`config.mk`:
```
export PLATFORM = asap7
export DESIGN_NAME = cp0_unit
export DESIGN_NICKNAME = d
export VERILOG_FILES = /design/src/rtl/cp0_unit_pkg.sv /design/src/rtl/cp0_unit.sv
export SDC_FILE = /design/constraint.sdc
export NUM_CORES = 1
export LEC_CHECK = 0
export ABC_AREA = 1
export BUFFER_PORTS_ARGS = -buffer_cell BUFx2_ASAP7_75t_R
export CORE_UTILIZATION = 45
export CORNER = WC
export DETAILED_ROUTE_END_ITERATION = 8
export PLACE_DENSITY = 0.76
export SLEW_MARGIN = 0
export SYNTH_ARGS = -nofsm -noshare
export SYNTH_HDL_FRONTEND = slang
export SYNTH_SLANG_ARGS = --single-unit
```
`constraint.sdc`:
```
# times in ps, capacitances in fF
create_clock -name clk -period 555 [get_ports clk]
set_input_delay 166.5 -clock clk [delete_from_list [all_inputs] [get_ports clk]]
set_output_delay 166.5 -clock clk [all_outputs]
set_load 3 [all_outputs]
```
`src/rtl/cp0_unit_pkg.sv`:
```
// Shared heads for the CP0 unit: register addresses, exception codes, PRId value
// and SR/Cause field positions. Consumers build with or without CP0_BD_EN.
package cp0_unit_pkg;

    localparam int DATA_W = 32;

    // CP0 register addresses
    localparam logic [4:0] CP0_SR    = 5'd12;
    localparam logic [4:0] CP0_CAUSE = 5'd13;
    localparam logic [4:0] CP0_EPC   = 5'd14;
    localparam logic [4:0] CP0_PRID  = 5'd15;

    // Exception codes carried down the E/M chain
    localparam logic [4:0] EXC_INT  = 5'd0;
    localparam logic [4:0] EXC_ADEL = 5'd4;
    localparam logic [4:0] EXC_ADES = 5'd5;
    localparam logic [4:0] EXC_RI   = 5'd10;
    localparam logic [4:0] EXC_OV   = 5'd12;

    localparam logic [DATA_W-1:0] PRID_VAL = 32'h0000_7C07;

    // Field bit positions
    localparam int SR_IE_BIT     = 0;
    localparam int SR_EXL_BIT    = 1;
    localparam int SR_IM_LO      = 10;
    localparam int SR_IM_HI      = 15;
    localparam int CAUSE_EXC_LO  = 2;
    localparam int CAUSE_EXC_HI  = 6;
    localparam int CAUSE_IP_LO   = 10;
    localparam int CAUSE_IP_HI   = 15;
    localparam int CAUSE_BD_BIT  = 31;

    localparam logic [DATA_W-1:0] SR_WMASK = 32'h0000_FC03;

    typedef struct packed {
        logic [5:0] im;
        logic       exl;
        logic       ie;
    } sr_t;

    typedef struct packed {
        logic       bd;
        logic [5:0] ip;
        logic [4:0] exc;
    } cause_t;

    // Exception return addresses are always word aligned
    function automatic logic [DATA_W-1:0] epc_align(input logic [DATA_W-1:0] pc);
        return pc & ~32'h0000_0003;
    endfunction

endpackage

```
`src/rtl/cp0_unit.sv`:
```
// CP0 coprocessor: SR/Cause/EPC/PRId, interrupt and exception entry, eret.
// Define CP0_BD_EN to implement Cause.BD and the delay-slot EPC adjustment.
module cp0_unit
    import cp0_unit_pkg::*;
(
    input  logic              clk,
    input  logic              reset,
    input  logic [4:0]        a1,
    input  logic [4:0]        a2,
    input  logic [DATA_W-1:0] din,
    input  logic              we,
    input  logic [DATA_W-1:0] pc_m,
    input  logic              exc_vld,
    input  logic [4:0]        exccode_m,
    input  logic              bd_m,
    input  logic [5:0]        hwint,
    input  logic              eret,
    output logic [DATA_W-1:0] rdata,
    output logic [DATA_W-1:0] epc_out,
    output logic              take
);

    sr_t               sr;
    cause_t            cause;
    logic [DATA_W-1:0] epc;

    logic              int_pend;
    logic              bd_eff;
    logic [DATA_W-1:0] epc_entry;
    logic [DATA_W-1:0] sr_word;
    logic [DATA_W-1:0] cause_word;

`ifdef CP0_BD_EN
    assign bd_eff    = bd_m;
    assign epc_entry = epc_align(bd_m ? pc_m - 32'd4 : pc_m);
`else
    logic unused_bd_m;
    assign unused_bd_m = bd_m;
    assign bd_eff      = 1'b0;
    assign epc_entry   = epc_align(pc_m);
`endif

    // Interrupts see the registered IP, so a new hwint takes one cycle to act
    assign int_pend = (|(cause.ip & sr.im)) & sr.ie & ~sr.exl;
    assign take     = ~reset & (int_pend | (exc_vld & ~sr.exl));

    always_ff @(posedge clk or posedge reset) begin
        if (reset) begin
            sr    <= '0;
            cause <= '0;
            epc   <= '0;
        end else begin
            cause.ip <= hwint;
            if (take) begin
                sr.exl    <= 1'b1;
                cause.bd  <= bd_eff;
                cause.exc <= int_pend ? EXC_INT : exccode_m;
                epc       <= epc_entry;
            end else begin
                if (we && (a2 == CP0_SR)) begin
                    sr.im  <= din[SR_IM_HI:SR_IM_LO];
                    sr.exl <= din[SR_EXL_BIT];
                    sr.ie  <= din[SR_IE_BIT];
                end
                if (we && (a2 == CP0_EPC)) begin
                    epc <= din;
                end
                // eret wins over an mtc0 that would set EXL in the same cycle
                if (eret) begin
                    sr.exl <= 1'b0;
                end
            end
        end
    end

    assign sr_word    = {16'b0, sr.im, 8'b0, sr.exl, sr.ie};
    assign cause_word = {cause.bd, 15'b0, cause.ip, 3'b0, cause.exc, 2'b0};

    always_comb begin
        rdata = '0;
        case (a1)
            CP0_SR:    rdata = sr_word;
            CP0_CAUSE: rdata = cause_word;
            CP0_EPC:   rdata = epc;
            CP0_PRID:  rdata = PRID_VAL;
            default:   rdata = '0;
        endcase
    end

    // Forward an in-flight EPC write so an eret in the same cycle sees it
    assign epc_out = (we && (a2 == CP0_EPC)) ? din : epc;

endmodule

```
==> run_results.csv <==
group,metric,value,unit
run_status,outcome,"finished with violations",
run_status,violations,"setup timing",
floorplanning,dieArea,153.3,um2
global_routing,track_usage,0.1027,
finish,area_growth,57.60,%
detailed_routing,wirelength,1283,um
floorplanning,die_x,12.38,um
logic_synthesis,avgSynthCellArea,0.1147,um2
sta,rsz0062_at_grt,"true",
global_routing,overflow,0,
min_path,hp-class,"in -> reg",
cts,clock_sinks,51,
placement,port_buffers,152,
pwr,combPwrFrac,0.527,
floorplanning,placement_rows,38,
finish,fillers,567,
logic_synthesis,synth_comb_area_leader,"simple AND/OR/NAND/NOR gates",
floorplanning,die_h,12.38,um
logic_synthesis,ys_seq_elements,51,
cts,cts_tree,"built",
sta,fin_crit,597.9,ps
logic_synthesis,synth_largest_area_cell,"DFFASRHQNx1",
finish,fin_nets,782,
cts,clk_root_buffer_cell,"BUFx2",
logic_synthesis,syn_inst,423,
pwr,leakage,1085,nW
worst_setup_path,timing_worst_setup_path_type,"in -> out",
run,maxCapViolCount,0,
placement,dpl.hpwl,920.5,um
worst_setup_path,worst-path-max-fanout,8,
detailed_routing,vias_per_cell,5.675,
logic_synthesis,seq_area_frac_synth,0.3984,
placement,gp_congestion,0.5566,
logic_synthesis,yosys_warnings,1,
logic_synthesis,synth_compound_area_frac,0.2188,
finish,diodes,0,
global_routing,grt_pass1_vias,4332,
logic_synthesis,synth_top_area_share,0.3984,
detailed_routing,routedWlPerCell,1.673,um
global_routing,grt_max_degree,46,
sta,worst_pin_slew,132.7,ps
finish,drive_above_1_share,0.4298,
sta,fmax,1.673,GHz
worst_setup_path,worstPathRequired,389,ps
detailed_routing,drc_errors,0,
sta,fin_ws,-42.90,ps
worst_setup_path,crit_path_end_kind,"primary output",
pwr,share_clk_of_total_power,0.145,
logic_synthesis,ys_top_cells_by_area,"DFFASRHQNx1 40%, OAI21x1 13%, INVx1 11%",
pwr,power_density,3991,nW/um2
floorplanning,ios,156,
pwr,internal-power,0.1894,mW
logic_synthesis,synth_area,48.52,um2
detailed_routing,dr_wl_m4,199,um
detailed_routing,first_pass_iters,4,
cts,cts_made_buffers,5,
floorplanning,start_util,0.4585,
logic_synthesis,synth_cell_types,19,
detailed_routing,m2Wirelength,376,um
sta,hold_ws,66.24,ps
pwr,p_seq_frac,0.328,
cts,clk_pin_slew_worst_paths,69,ps
worst_setup_path,arrival,431,ps
sta,maxSlewHeadroom,0.5854,
pwr,power.net_switching,0.1148,mW
detailed_routing,ant_nets,0,
detailed_routing,vias,4353,
sta,hold_violations,0,
cts,htreeDepth,2,
logic_synthesis,synth-simple-area-share,0.2449,
sta,clock_skew,9.426,ps
logic_synthesis,synthXorXnorAreaFrac,0,
cts,holdBufCountCts,0,
cts,clockBufferDepth,2,
cts,clock_latency,86,ps
detailed_routing,initialDrtViolationCount,46,
worst_setup_path,start_kind,"primary input",
floorplanning,core,105.8,um2
sta,period_share,1.077,
global_routing,grt_pass1_wl,2001,um
sta,setup_viol,62,
detailed_routing,routed-wl-m3,635,um
pwr,ir_drop,1700,uV
sta,slew_violations,0,
logic_synthesis,synth_fa_ha_area_frac,0,
pwr,netSwitchingFraction,0.3761,
placement,preCtsSetupSlack,-59.51,ps
## cell families after synthesis
family | count (synthesis)
AOI/OAI and AO/OA | 99
buffers and inverters | 137
DFF | 51
other | 1
and+or+nand+nor | 135
## cells in the final DEF, fill, tap and decap left out, types with 2 or more instances in the layout
cell and n:
BUFx5 2, AO221x1 3, NOR2x1 35, NAND2x1 41, AO21x1 38, NOR2x2 8, BUFx6f 39, DFFASRHQNx1 51
AO22x2 4, AND3x4 3, OR3x1 6, BUFx12f 9, AND2x4 19, INVx2 3, AND2x2 18, BUFx2 141
INVx1 115, OAI21x1 52, BUFx3 43, TIEHIx1 51, AND3x2 3
## path summary, 6_finish.rpt
kind                           from     endpoint  slack [ps]  cells after the start
min reg2reg                cause[3]     cause[3]         103                      3
max                           a2[0]  epc_out[11]         -43                      9
min in group asynchronous     reset       epc[0]          85                      2
min                        hwint[3]     cause[8]          66                      1
max reg2reg                   sr[4]      epc[20]          69                     10
max in group asynchronous     reset      epc[14]         353                      3
## Yosys cell counts (all sizes together)
cell / number
AND2: 37
AO221: 3
OAI21: 52
BUF: 18
NAND2: 42
DFFASRHQN: 51
NAND3: 1
TIEHI: 1
AOI21: 1
OAI22: 1
OR3: 6
NOR2: 43
AO22: 4
AO21: 38
INV: 119
AND3: 6
## critical path, stage by stage
cell and delay [ps]:
BUFx12f 20, NOR2x2 19, NAND2x2 17, NOR2x2 50, BUFx12f 48, NOR2x1 18
AO21x1 39, INVx1 15, BUFx3 31
## layout make-up
| type | instances | area, um2 | share of cell area |
|---|---|---|---|
| inverters | 119 | 5.278 | 0.06902 |
| well taps | 76 | 2.216 | 0.02898 |
| multi-input cells | 234 | 24.71 | 0.3232 |
| flip-flops and latches | 51 | 19.33 | 0.2528 |
| clock buffers | 7 | 0.7436 | 0.009724 |
| repair buffers | 229 | 21.96 | 0.2871 |
| tie cells | 51 | 2.231 | 0.02917 |
## power by group through the flow
stage / sequential, mW / clock [mW] / combinational [mW]
3_3_place_gp: 0.102 / 0 / 0.135
2_1_floorplan: 0.102 / 0 / 0.0927
3_5_place_dp: 0.102 / 0 / 0.136
6_report: 0.100 / 0.0443 / 0.161
5_1_grt: 0.101 / 0.0469 / 0.169
4_1_cts: 0.100 / 0.0443 / 0.155
## sequential cells by signal (all words and copies together), names as in the netlist
signal  count
sr          8
cause      11
epc        32
## per-layer routing
layer  part of all wire  GRT usage  up-vias
M1                    -          -     1736
M2                 0.29     0.1921     2215
M3                 0.49     0.2148      312
M4                 0.16    0.06263       88
M5                0.055    0.03402        2
M6                    0          0        0
M7                    0          0        -
## timing repair
item / CTS / global route
pin swaps: 7 / 11
setup buffers: 21 / 12
cloned: 5 / 1
resized for setup: 152 / 34
setup endpoints to repair: 64 / 65
## through the flow
stage          TNS [ps]  cells  power, mW  cell area [um2]  utilization
2_1_floorplan         0    473     0.1943            50.91            -
3_3_place_gp      -2081    725     0.2366            66.19       0.6255
3_5_place_dp      -2194    725     0.2388            66.19       0.6255
4_1_cts           -1408    758     0.2993            74.46       0.7036
5_1_grt           -2152    767     0.3171            76.47       0.7227
6_report          -1741    767     0.3052            76.47       0.7227
(Power assumes the default switching activity.)
